$ cat src/rtl/tl_mem_arb.sv
// Two-port TileLink-UL arbiter serialising whole transactions onto one tl_mem port.
// Latency: one arbitration cycle in IDLE, then A/D beats pass combinationally.
// Backpressure: a_ready/d_ready pass through to the granted port only; others wait.
// Build option TL_MEM_ARB_FIXED_PRIO_EN: port 0 always wins ties (no round-robin).
module tl_mem_arb (
   input  logic         clk,
   input  logic         rst,
   input  logic [2:0]   tlslv0_a_opcode,
   input  logic [2:0]   tlslv0_a_param,
   input  logic [7:0]   tlslv0_a_size,
   input  logic [2:0]   tlslv0_a_source,
   input  logic [31:0]  tlslv0_a_address,
   input  logic [15:0]  tlslv0_a_mask,
   input  logic [127:0] tlslv0_a_data,
   input  logic         tlslv0_a_corrupt,
   input  logic         tlslv0_a_valid,
   output logic         tlslv0_a_ready,
   output logic [2:0]   tlslv0_d_opcode,
   output logic [1:0]   tlslv0_d_param,
   output logic [7:0]   tlslv0_d_size,
   output logic [2:0]   tlslv0_d_source,
   output logic [2:0]   tlslv0_d_sink,
   output logic         tlslv0_d_denied,
   output logic [127:0] tlslv0_d_data,
   output logic         tlslv0_d_corrupt,
   output logic         tlslv0_d_valid,
   input  logic         tlslv0_d_ready,
   input  logic [2:0]   tlslv1_a_opcode,
   input  logic [2:0]   tlslv1_a_param,
   input  logic [7:0]   tlslv1_a_size,
   input  logic [2:0]   tlslv1_a_source,
   input  logic [31:0]  tlslv1_a_address,
   input  logic [15:0]  tlslv1_a_mask,
   input  logic [127:0] tlslv1_a_data,
   input  logic         tlslv1_a_corrupt,
   input  logic         tlslv1_a_valid,
   output logic         tlslv1_a_ready,
   output logic [2:0]   tlslv1_d_opcode,
   output logic [1:0]   tlslv1_d_param,
   output logic [7:0]   tlslv1_d_size,
   output logic [2:0]   tlslv1_d_source,
   output logic [2:0]   tlslv1_d_sink,
   output logic         tlslv1_d_denied,
   output logic [127:0] tlslv1_d_data,
   output logic         tlslv1_d_corrupt,
   output logic         tlslv1_d_valid,
   input  logic         tlslv1_d_ready,
   output logic [2:0]   tlmst_a_opcode,
   output logic [2:0]   tlmst_a_param,
   output logic [7:0]   tlmst_a_size,
   output logic [2:0]   tlmst_a_source,
   output logic [31:0]  tlmst_a_address,
   output logic [15:0]  tlmst_a_mask,
   output logic [127:0] tlmst_a_data,
   output logic         tlmst_a_corrupt,
   output logic         tlmst_a_valid,
   input  logic         tlmst_a_ready,
   input  logic [2:0]   tlmst_d_opcode,
   input  logic [1:0]   tlmst_d_param,
   input  logic [7:0]   tlmst_d_size,
   input  logic [2:0]   tlmst_d_source,
   input  logic [2:0]   tlmst_d_sink,
   input  logic         tlmst_d_denied,
   input  logic [127:0] tlmst_d_data,
   input  logic         tlmst_d_corrupt,
   input  logic         tlmst_d_valid,
   output logic         tlmst_d_ready
);

   typedef enum logic [1:0] {IDLE, REQ, RESP} state_t;

   state_t     state_q, state_d;
   logic       grant_q, grant_d;   // 0 = port 0, 1 = port 1
   logic [2:0] a_cnt_q, a_cnt_d;
   logic [2:0] d_cnt_q, d_cnt_d;
   logic       any_vld;
   logic       win;
   logic [2:0] win_opcode;
   logic [7:0] win_size;

   // 16-byte beats: size 5 -> 2 beats, size 6 -> 4; larger sizes clamp to 4.
   function automatic logic [2:0] beats(input logic [7:0] size);
      if (size <= 8'd4)       beats = 3'd1;
      else if (size == 8'd5)  beats = 3'd2;
      else                    beats = 3'd4;
   endfunction

   assign any_vld = tlslv0_a_valid | tlslv1_a_valid;

`ifdef TL_MEM_ARB_FIXED_PRIO_EN
   // Port 0 wins whenever it is requesting.
   always_comb begin
      win = ~tlslv0_a_valid;
   end
`else
   logic rr_q, rr_d;   // port preferred on the next tie

   // Tie goes to the preferred port; a lone requester always wins.
   always_comb begin
      win = ~tlslv0_a_valid;
      if (tlslv0_a_valid && tlslv1_a_valid) win = rr_q;
   end

   // Prefer the other port once a grant is taken.
   always_comb begin
      rr_d = rr_q;
      if (state_q == IDLE && any_vld) rr_d = ~win;
   end

   // Round-robin pointer register.
   always_ff @(posedge clk) begin
      if (rst) rr_q <= 1'b0;
      else     rr_q <= rr_d;
   end
`endif

   assign win_opcode = win ? tlslv1_a_opcode : tlslv0_a_opcode;
   assign win_size   = win ? tlslv1_a_size   : tlslv0_a_size;

   // Next state: grant in IDLE, count A beats in REQ, count D beats in RESP.
   always_comb begin
      state_d = state_q;
      grant_d = grant_q;
      a_cnt_d = a_cnt_q;
      d_cnt_d = d_cnt_q;
      case (state_q)
         IDLE: begin
            if (any_vld) begin
               grant_d = win;
               a_cnt_d = (win_opcode == 3'd0 || win_opcode == 3'd1) ? beats(win_size) : 3'd1;
               d_cnt_d = (win_opcode == 3'd4) ? beats(win_size) : 3'd1;
               state_d = REQ;
            end
         end
         REQ: begin
            if (tlmst_a_valid && tlmst_a_ready) begin
               a_cnt_d = a_cnt_q - 3'd1;
               if (a_cnt_q == 3'd1) state_d = RESP;
            end
         end
         RESP: begin
            if (tlmst_d_valid && tlmst_d_ready) begin
               d_cnt_d = d_cnt_q - 3'd1;
               if (d_cnt_q == 3'd1) state_d = IDLE;
            end
         end
         default: state_d = IDLE;
      endcase
   end

   // State, grant and beat counters; reset abandons any transaction in flight.
   always_ff @(posedge clk) begin
      if (rst) begin
         state_q <= IDLE;
         grant_q <= 1'b0;
         a_cnt_q <= 3'd0;
         d_cnt_q <= 3'd0;
      end else begin
         state_q <= state_d;
         grant_q <= grant_d;
         a_cnt_q <= a_cnt_d;
         d_cnt_q <= d_cnt_d;
      end
   end

   // A channel: granted port's fields go downstream; valid/ready gated by REQ.
   always_comb begin
      tlmst_a_opcode  = grant_q ? tlslv1_a_opcode  : tlslv0_a_opcode;
      tlmst_a_param   = grant_q ? tlslv1_a_param   : tlslv0_a_param;
      tlmst_a_size    = grant_q ? tlslv1_a_size    : tlslv0_a_size;
      tlmst_a_source  = grant_q ? tlslv1_a_source  : tlslv0_a_source;
      tlmst_a_address = grant_q ? tlslv1_a_address : tlslv0_a_address;
      tlmst_a_mask    = grant_q ? tlslv1_a_mask    : tlslv0_a_mask;
      tlmst_a_data    = grant_q ? tlslv1_a_data    : tlslv0_a_data;
      tlmst_a_corrupt = grant_q ? tlslv1_a_corrupt : tlslv0_a_corrupt;
      tlmst_a_valid   = (state_q == REQ) && (grant_q ? tlslv1_a_valid : tlslv0_a_valid);
      tlslv0_a_ready  = (state_q == REQ) && !grant_q && tlmst_a_ready;
      tlslv1_a_ready  = (state_q == REQ) &&  grant_q && tlmst_a_ready;
   end

   // D channel: payload broadcast to both ports; only the granted one sees valid in RESP.
   always_comb begin
      tlslv0_d_opcode  = tlmst_d_opcode;
      tlslv0_d_param   = tlmst_d_param;
      tlslv0_d_size    = tlmst_d_size;
      tlslv0_d_source  = tlmst_d_source;
      tlslv0_d_sink    = tlmst_d_sink;
      tlslv0_d_denied  = tlmst_d_denied;
      tlslv0_d_data    = tlmst_d_data;
      tlslv0_d_corrupt = tlmst_d_corrupt;
      tlslv1_d_opcode  = tlmst_d_opcode;
      tlslv1_d_param   = tlmst_d_param;
      tlslv1_d_size    = tlmst_d_size;
      tlslv1_d_source  = tlmst_d_source;
      tlslv1_d_sink    = tlmst_d_sink;
      tlslv1_d_denied  = tlmst_d_denied;
      tlslv1_d_data    = tlmst_d_data;
      tlslv1_d_corrupt = tlmst_d_corrupt;
      tlslv0_d_valid   = (state_q == RESP) && !grant_q && tlmst_d_valid;
      tlslv1_d_valid   = (state_q == RESP) &&  grant_q && tlmst_d_valid;
      tlmst_d_ready    = (state_q == RESP) && (grant_q ? tlslv1_d_ready : tlslv0_d_ready);
   end

endmodule

$ cat config.mk
export PLATFORM = asap7
export DESIGN_NAME = tl_mem_arb
export DESIGN_NICKNAME = d
export VERILOG_FILES = /design/src/rtl/tl_mem_arb.sv
export SDC_FILE = /design/constraint.sdc
export NUM_CORES = 1
export LEC_CHECK = 0
export ABC_AREA = 1
export BUFFER_PORTS_ARGS = -buffer_cell BUFx4_ASAP7_75t_R
export CAP_MARGIN = 20
export CELL_PAD_IN_SITES_DETAIL_PLACEMENT = 1
export CELL_PAD_IN_SITES_GLOBAL_PLACEMENT = 2
export CORE_AREA = 1 1 34.5 34.7
export CORNER = BC
export DETAILED_ROUTE_END_ITERATION = 12
export DIE_AREA = 0 0 35.5 35.7
export HOLD_SLACK_MARGIN = 6.0
export MAX_ROUTING_LAYER = M5
export PLACE_DENSITY_LB_ADDON = 0.1
export RECOVER_POWER = 100
export SYNTH_ARGS = -nofsm -noshare
export SYNTH_HDL_FRONTEND = slang
export SYNTH_SLANG_ARGS = --single-unit
$ cat constraint.sdc
# times in ps, capacitances in fF
create_clock -name clk -period 160 [get_ports clk]
set_input_delay 16 -clock clk [delete_from_list [all_inputs] [get_ports clk]]
set_output_delay 16 -clock clk [all_outputs]
set_load 2 [all_outputs]
==> results of run 1 <==
==> stage by stage <==
stage / utilization (%) / TNS [ps]
5_1_grt: 12.90 / -12674
3_5_place_dp: 11.07 / -4017
2_1_floorplan: - / -58.16
3_3_place_gp: 11.07 / -3730
4_1_cts: 12.20 / -11106
6_report: 12.90 / -10698
==> cell usage after synthesis <==
master and instances:
BUFx2 341, AO21x1 200, AND2x2 199, NAND2x1 31
INVx1 20, AOI21x1 18, DFFHQNx1 10, NOR2x1 8
OAI21x1 7, AND3x1 6, INVx2 4, OA21x2 4
NAND3x1 3, INVx3 2, INVx4 2, NAND2x2 2
NOR3x1 2, XOR2x2 2, AND3x2 1, BUFx6f 1
NOR2x2 1, NOR3x2 1, OA211x2 1, OR4x1 1
==> layout make-up <==
class / count / area, µm² / area share, %
timing repair buffer: 690 / 79.43 / 55.02
clock buffer: 4 / 0.6415 / 0.4444
sequential: 10 / 2.945 / 2.040
tap: 311 / 9.069 / 6.282
multi-input combinational: 487 / 50.74 / 35.15
inverter: 28 / 1.531 / 1.060
==> how the worst max path moves through the flow <==
| stage | endpoint | slack [ps] | depth (start not counted) |
|---|---|---|---|
| 6_report | tlmst_a_size[6] | -60 | 6 |
| 5_1_grt | tlmst_a_address[19] | -69 | 6 |
| 3_3_place_gp | tlmst_a_data[59] | -38 | 5 |
| 4_1_cts | tlmst_a_data[68] | -60 | 6 |
| 3_5_place_dp | tlmst_a_data[59] | -39 | 5 |
| 2_1_floorplan | a_cnt_q[2]$_SDFFE_PP0P_ | -13 | 8 |
==> worst min-delay path, stage by stage <==
cell and delay [ps]:
BUFx2 10, BUFx4 22, AOI21x1 8
==> per-layer routing <==
layer	vias up	wire, µm	GRT usage, %
M1	3179	-	-
M2	4101	2159	10.72
M3	807	1970	8.062
M4	788	1009	4.402
M5	0	721	3.268
M6	0	0	-
M7	-	0	-
==> what timing repair did <==
item                                    CTS  global route
gates cloned                             18             2
setup buffers                             9            17
resized for setup                       232           160
hold endpoints to repair                  5             0
hold buffers                              1             0
pin swaps                                45            72
endpoints found under the setup margin  208           209
==> state kept, by name (all words and copies together) (netlist names) <==
| name | count |
|---|---|
| a_cnt_q | 3 |
| d_cnt_q | 3 |
| grant_q | 1 |
| rr_q | 1 |
| state_q | 2 |
==> power by group <==
group          leakage (nW)  total [W]  switching, W  internal, W
registers              1.69   0.000122     0.0000120     0.000110
clock network         0.544   0.000142     0.0000428    0.0000996
logic                   115    0.00192      0.000680      0.00124
total                   118    0.00219      0.000735      0.00145
==> kinds of logic after synthesis <==
group / synth area share [%]
compound gates: 28.41
xor+xnor: 0.4353
buf+inv: 35.87
flops: 3.957
simple gates: 31.32
==> flow_summary.yaml, run 1 <==
finish:
  leading_cell_type_in_the_layout_fill_and_taps_excluded: "BUFx4"
  leading_cell_types_in_the_layout_fill_and_taps_excluded: "465 x BUFx4, 189 x AO21x1, 121 x BUFx4f"
  area.growth.synth_to_final_pct: 95.91
  finish.net_count: 1765
  finalNonFillerCells: 1530
  fill_cells: 4926
  finalInstanceArea_um2: 144.4
  ratio_of_cells_with_drive_above_1_in_the_final_layout_pct: 76.29
  num_antenna_cells: 0
floorplan:
  ioPinCount: 1043
  die_w_um: 35.50
  site_row_count: 124
  core_area_um2: 1119
  starting_density_of_the_core_pct: 6.584
  floorplan.die.height_um: 35.70
  design.die.area_um2: 1267
clock_tree:
  clk_sink_count: 10
  cts.htree.levels: 1
  clock_tree.buffer_depth: 2
  clk_latency_ps: 33
  cts-buffers-inserted: 3
  cts_tree: "built"
  root_buffer_master: "BUFx8"
  clock_transition_time_at_the_flip_flop_clock_pins_of_the_worst_setup_and_hold_paths_ps: 10
critical_path:
  ff2ff_path_depth: 11
  worst_path_dominant_cell_family: "buffers and inverters"
  worst-endpoint-required_ps: 144
  crit_path_max_fanout: 7
  crit_start: "grant_q$_SDFFE_PP0P_"
  critical_path.n_buffers_inverters: 4
  critPathSlowestCell: "DFFHQNx3"
  worst_path_cell_chain: "BUFx6f -> BUFx12f -> BUFx12f -> AND2x4 -> AO21x1 -> BUFx4f"
  startpoint_type: "register"
  timing_worst_setup_path_type: "reg -> out"
  timing.rr.end: "d_cnt_q[1]$_SDFFE_PP0P_"
  worstPathArrival_ps: 204
  timing.reg2reg.setup_slack_ps: -49
  reg2reg_from: "grant_q$_SDFFE_PP0P_"
  critical_path.most_common_cell: "BUFx12f"
  critical-path-max-stage-delay_ps: 55
  crit_path_end_kind: "output port"
route:
  drtAntennaViolNets: 0
  drt_pre_antenna_iters: 4
  detail_route.drc_violations: 0
  routed-via-count: 8875
  postRouteWirelength_um: 5860
  via_per_inst: 5.801
  route.detailed.wl_per_inst_um: 3.830
  drtIter0Drc: 76
pwr:
  total_power_w: 0.002187
  ir_worst_vdd_mv: 3.623
  power_leakage_nw: 117.7
  power.density_nw_per_um2: 15150
logic_synthesis:
  synth_top_cell_by_area: "BUFx2"
  postSynthRegisterBits: 10
  area_share_of_the_largest_cell_type_after_synthesis_pct: 33.74
  synth.cell_area_um2: 73.69
  postSynthCellCount: 867
  post_synth.cell_area_avg_um2: 0.08499
  synth_sequential_area_ratio_pct: 3.957
  syn_nets: 1412
  syn_warnings: 1
  yosys-top-cells-area: "BUFx2 34%, AO21x1 24%, AND2x2 24%"
  yosys.cell_types.count: 24
sta:
  max_freq_mhz: 4537
  timing.final.setup_violations: 209
  worstMarginPinSlew_ps: 44.01
  grt_setup_unrepaired: "true"
  slew_viol_final: 0
  setup_ws_ps: -60.43
  finalWorstPathRequiredPeriod_ps: 220.4
  finalCritPeriodShare_pct: 137.8
  final-hold-violation-count: 0
  clock_skew_ps: 0.9811
  hold_slack_ps: 13.01
  relative_slew_slack_pct: 86.25
run_status:
  failed_checks: "negative setup slack"
  run_status: "finished with violations"
placement:
  dp_cells: 1479
  place_worst_setup_slack_ps: -39.48
  detailed_place.area_um2: 123.9
  finalWeightedCongestion: 0.6247
  port-buffer-count: 595
  hpwlAfterDp_um: 5092
global_routing:
  maximum_number_of_pins_on_one_net_before_global_route_repair: 22
  grt-ovfl-total: 0
  vias_in_the_first_global_route: 8742
  grt_util_all_layers_pct: 6.837
  grt_first_pass_wirelength_um: 7496
hold_path:
  hold_class: "in -> reg"
  worstHoldStart: "rst"
  timing.hold.worst_endpoint: "d_cnt_q[0]$_SDFFE_PP0P_"
  min_delay_path_depth: 3
flow_run:
  cap_violations: 0
Power figures use the tool's default switching activity.
==> run 2: changes to the inputs <==
--- a/config.mk
+++ b/config.mk
@@ -5,15 +5,15 @@
 export SDC_FILE = /design/constraint.sdc
 export NUM_CORES = 1
 export LEC_CHECK = 0
-export ABC_AREA = 1
+export ABC_AREA = 0
 export BUFFER_PORTS_ARGS = -buffer_cell BUFx4_ASAP7_75t_R
 export CAP_MARGIN = 20
 export CELL_PAD_IN_SITES_DETAIL_PLACEMENT = 1
 export CELL_PAD_IN_SITES_GLOBAL_PLACEMENT = 2
-export CORE_AREA = 1 1 34.5 34.7
+export CORE_AREA = 1 1 34.8 35
 export CORNER = BC
 export DETAILED_ROUTE_END_ITERATION = 12
-export DIE_AREA = 0 0 35.5 35.7
+export DIE_AREA = 0 0 35.8 36
 export HOLD_SLACK_MARGIN = 6.0
 export MAX_ROUTING_LAYER = M5
 export PLACE_DENSITY_LB_ADDON = 0.1
==> run 2 against run 1 <==
  * The flow still finishes with violations (negative setup slack)
  * Sequential share of layout area is 0.16 points higher
  * Non-clock buffer count is 15 lower
  * Clock power hardly changed
  * Setup slack worse by 1.5 ps
  * Die area is 1.7% higher
  * Critical path type unchanged
==> flow_summary.yaml, run 2 <==
finish:
  fill_cells: 4927
  reg.largest.list: "a_cnt_q (3), d_cnt_q (3), state_q (2)"
  num_antenna_cells: 0
  finish.net_count: 1720
  leading_cell_types_in_the_layout_fill_and_taps_excluded: "495 x BUFx4, 201 x AO21x1, 159 x AND2x2"
  fin_util_pct: 11.75
  ratio_of_cells_with_drive_above_1_in_the_final_layout_pct: 77.43
  area.growth.synth_to_final_pct: 89.18
  finalNonFillerCells: 1487
  seqCellArea_um2: 2.945
  leading_cell_type_in_the_layout_fill_and_taps_excluded: "BUFx4"
  multi_input_comb_area_um2: 44.92
logic_synthesis:
  yosys.cell_types.count: 23
  postSynthCellCount: 838
  synth_sequential_area_ratio_pct: 4.120
  synth.most_common_cell: "BUFx2"
  post_synth.cell_area_avg_um2: 0.08445
  ys_async_sr_fraction_pct: 0
  synth.cell_area_um2: 70.77
  postSynthRegisterBits: 10
  area_share_of_the_largest_cell_type_after_synthesis_pct: 35.13
  syn_nets: 1383
  synth_top_cell_by_area: "BUFx2"
  syn_warnings: 1
  synth.cells.most_frequent: "341 x BUFx2, 208 x AND2x2, 206 x AO21x1, 15 x INVx1, 10 x DFFHQNx1"
  synthFlopType: "DFFHQNx1"
  yosys-top-cells-area: "BUFx2 35%, AND2x2 26%, AO21x1 25%"
sta:
  slew_viol_final: 0
  relative_slew_slack_pct: 82.37
  finalCritPeriodShare_pct: 138.7
  setup_ws_ps: -61.96
  finalWorstPathRequiredPeriod_ps: 222.0
  final-hold-violation-count: 0
  max_freq_mhz: 4505
  timing.final.setup_violations: 209
  worstMarginPinSlew_ps: 56.41
  grt_setup_unrepaired: "true"
  clock_skew_ps: 0.6650
  setup_total_negative_slack_ps: -11295
clock_tree:
  cts.htree.levels: 1
  root_buffer_master: "BUFx8"
  clk_sink_count: 10
  cts_tree: "built"
  cts-buffers-inserted: 3
  clock_transition_time_at_the_flip_flop_clock_pins_of_the_worst_setup_and_hold_paths_ps: 9
  clock_tree.buffer_depth: 2
  clk_latency_ps: 32
global_routing:
  vias_in_the_first_global_route: 8868
  grt-ovfl-total: 0
  maximum_number_of_pins_on_one_net_before_global_route_repair: 25
  grt_first_pass_wirelength_um: 7624
  grt_util_all_layers_pct: 6.884
floorplan:
  floorplan.die.height_um: 36
  site_row_count: 125
  design.die.area_um2: 1289
  die_w_um: 35.80
  ioPinCount: 1043
  core_area_um2: 1139
  starting_density_of_the_core_pct: 6.213
critical_path:
  timing_worst_setup_path_type: "reg -> out"
  startpoint_type: "register"
  crit_start: "grant_q$_SDFFE_PP0P_"
  crit_path_max_fanout: 11
  reg2reg_from: "grant_q$_SDFFE_PP0P_"
  crit_path_end_kind: "output port"
  worstPathArrival_ps: 206
  worst-endpoint-required_ps: 144
placement:
  dp_cells: 1450
  place_worst_setup_slack_ps: -34.33
  hpwlAfterDp_um: 5302
  port-buffer-count: 595
  finalWeightedCongestion: 0.6337
pwr:
  power_switching_w: 0.001292
  power.density_nw_per_um2: 26350
  part_of_the_total_power_dissipated_in_combinational_logic_pct: 91.5
  power.internal_w: 0.002237
  ir_worst_vdd_mv: 2.830
  power.share.sequential_pct: 4.5
  power_leakage_nw: 101.8
  total_power_w: 0.003528
  power.share.switching_pct: 36.60
  share_clk_of_total_power_pct: 4.0
hold_path:
  hold_class: "in -> reg"
  worstHoldStart: "rst"
route:
  postRouteWirelength_um: 6119
  drtIter0Drc: 61
  routed-via-count: 8878
  route.detailed.wl_per_inst_um: 4.115
  detail_route.drc_violations: 0
  via_per_inst: 5.970
  drt_pre_antenna_iters: 4
  drtAntennaViolNets: 0
flow_run:
  cap_violations: 0
run_status:
  run_status: "finished with violations"
  failed_checks: "negative setup slack"
==> run 2: cell families after synthesis <==
logic type	share of synthesized area, %
compound gates	28.95
xor+xnor	0.2266
buf+inv	36.55
flops	4.120
simple gates	30.16
==> run 2: power by group through the flow <==
stage                     clock network [W]  registers [W]  logic, W
final                              0.000140       0.000160   0.00323
after global routing               0.000147       0.000162   0.00340
after CTS                          0.000143       0.000161   0.00317
after detailed placement                  0       0.000163   0.00278
after global placement                    0       0.000163   0.00280
after floorplan                           0       0.000152   0.00160
==> run 2: layout make-up <==
cell class	instances	share of cell area, %
multi-input cells	469	33.55
repair buffers	675	56.40
inverters	16	0.5554
clock buffers	4	0.4791
well taps	313	6.817
flip-flops and latches	10	2.200
==> run 2: critical path, stage by stage, from the launching register on <==
cell	delay [ps]
DFFHQNx3	57
INVx4	12
BUFx12f	16
BUFx12f	20
BUFx6f	16
AO21x1	17
BUFx4	20
==> run 2: worst paths after layout <==
| check | to | slack [ps] | cells past startpoint |
|---|---|---|---|
| worst max-delay path | tlmst_a_data[9] | -62 | 6 |
| worst min-delay path | state_q[1]$_SDFFE_PP0P_ | 10 | 3 |
| worst max register to register | state_q[0]$_SDFFE_PP0P_ | -53 | 9 |
| worst min register to register | d_cnt_q[0]$_SDFFE_PP0P_ | 55 | 2 |
==> run 2: timing repair <==
| item | in CTS | in global routing |
|---|---|---|
| cloned | 10 | 5 |
| hold buffers | 1 | 0 |
| setup endpoints to repair | 209 | 209 |
| setup buffers | 10 | 11 |
| endpoints found under the hold margin | 3 | 0 |
| pin swaps | 45 | 33 |
| gates resized for setup | 172 | 81 |
==> run 2: metal layers <==
layer / part of all wire [%] / vias to the layer above / track usage [%] / routed length, µm
M7: 0 / - / - / 0
M6: 0 / 0 / - / 0
M5: 16 / 0 / 4.646 / 976
M4: 16 / 851 / 4.174 / 977
M3: 32 / 837 / 7.632 / 1959
M2: 36 / 4087 / 10.45 / 2205
M1: - / 3103 / - / -
==> run 2: metrics by stage <==
step | cell area (µm²) | hold slack (ps)
after floorplan | 70.90 | 11.26
after global placement | 120.6 | 32.07
after detailed placement | 120.6 | 32.07
after CTS | 130.6 | 10.12
after global routing | 133.9 | 11.02
final | 133.9 | 10.28
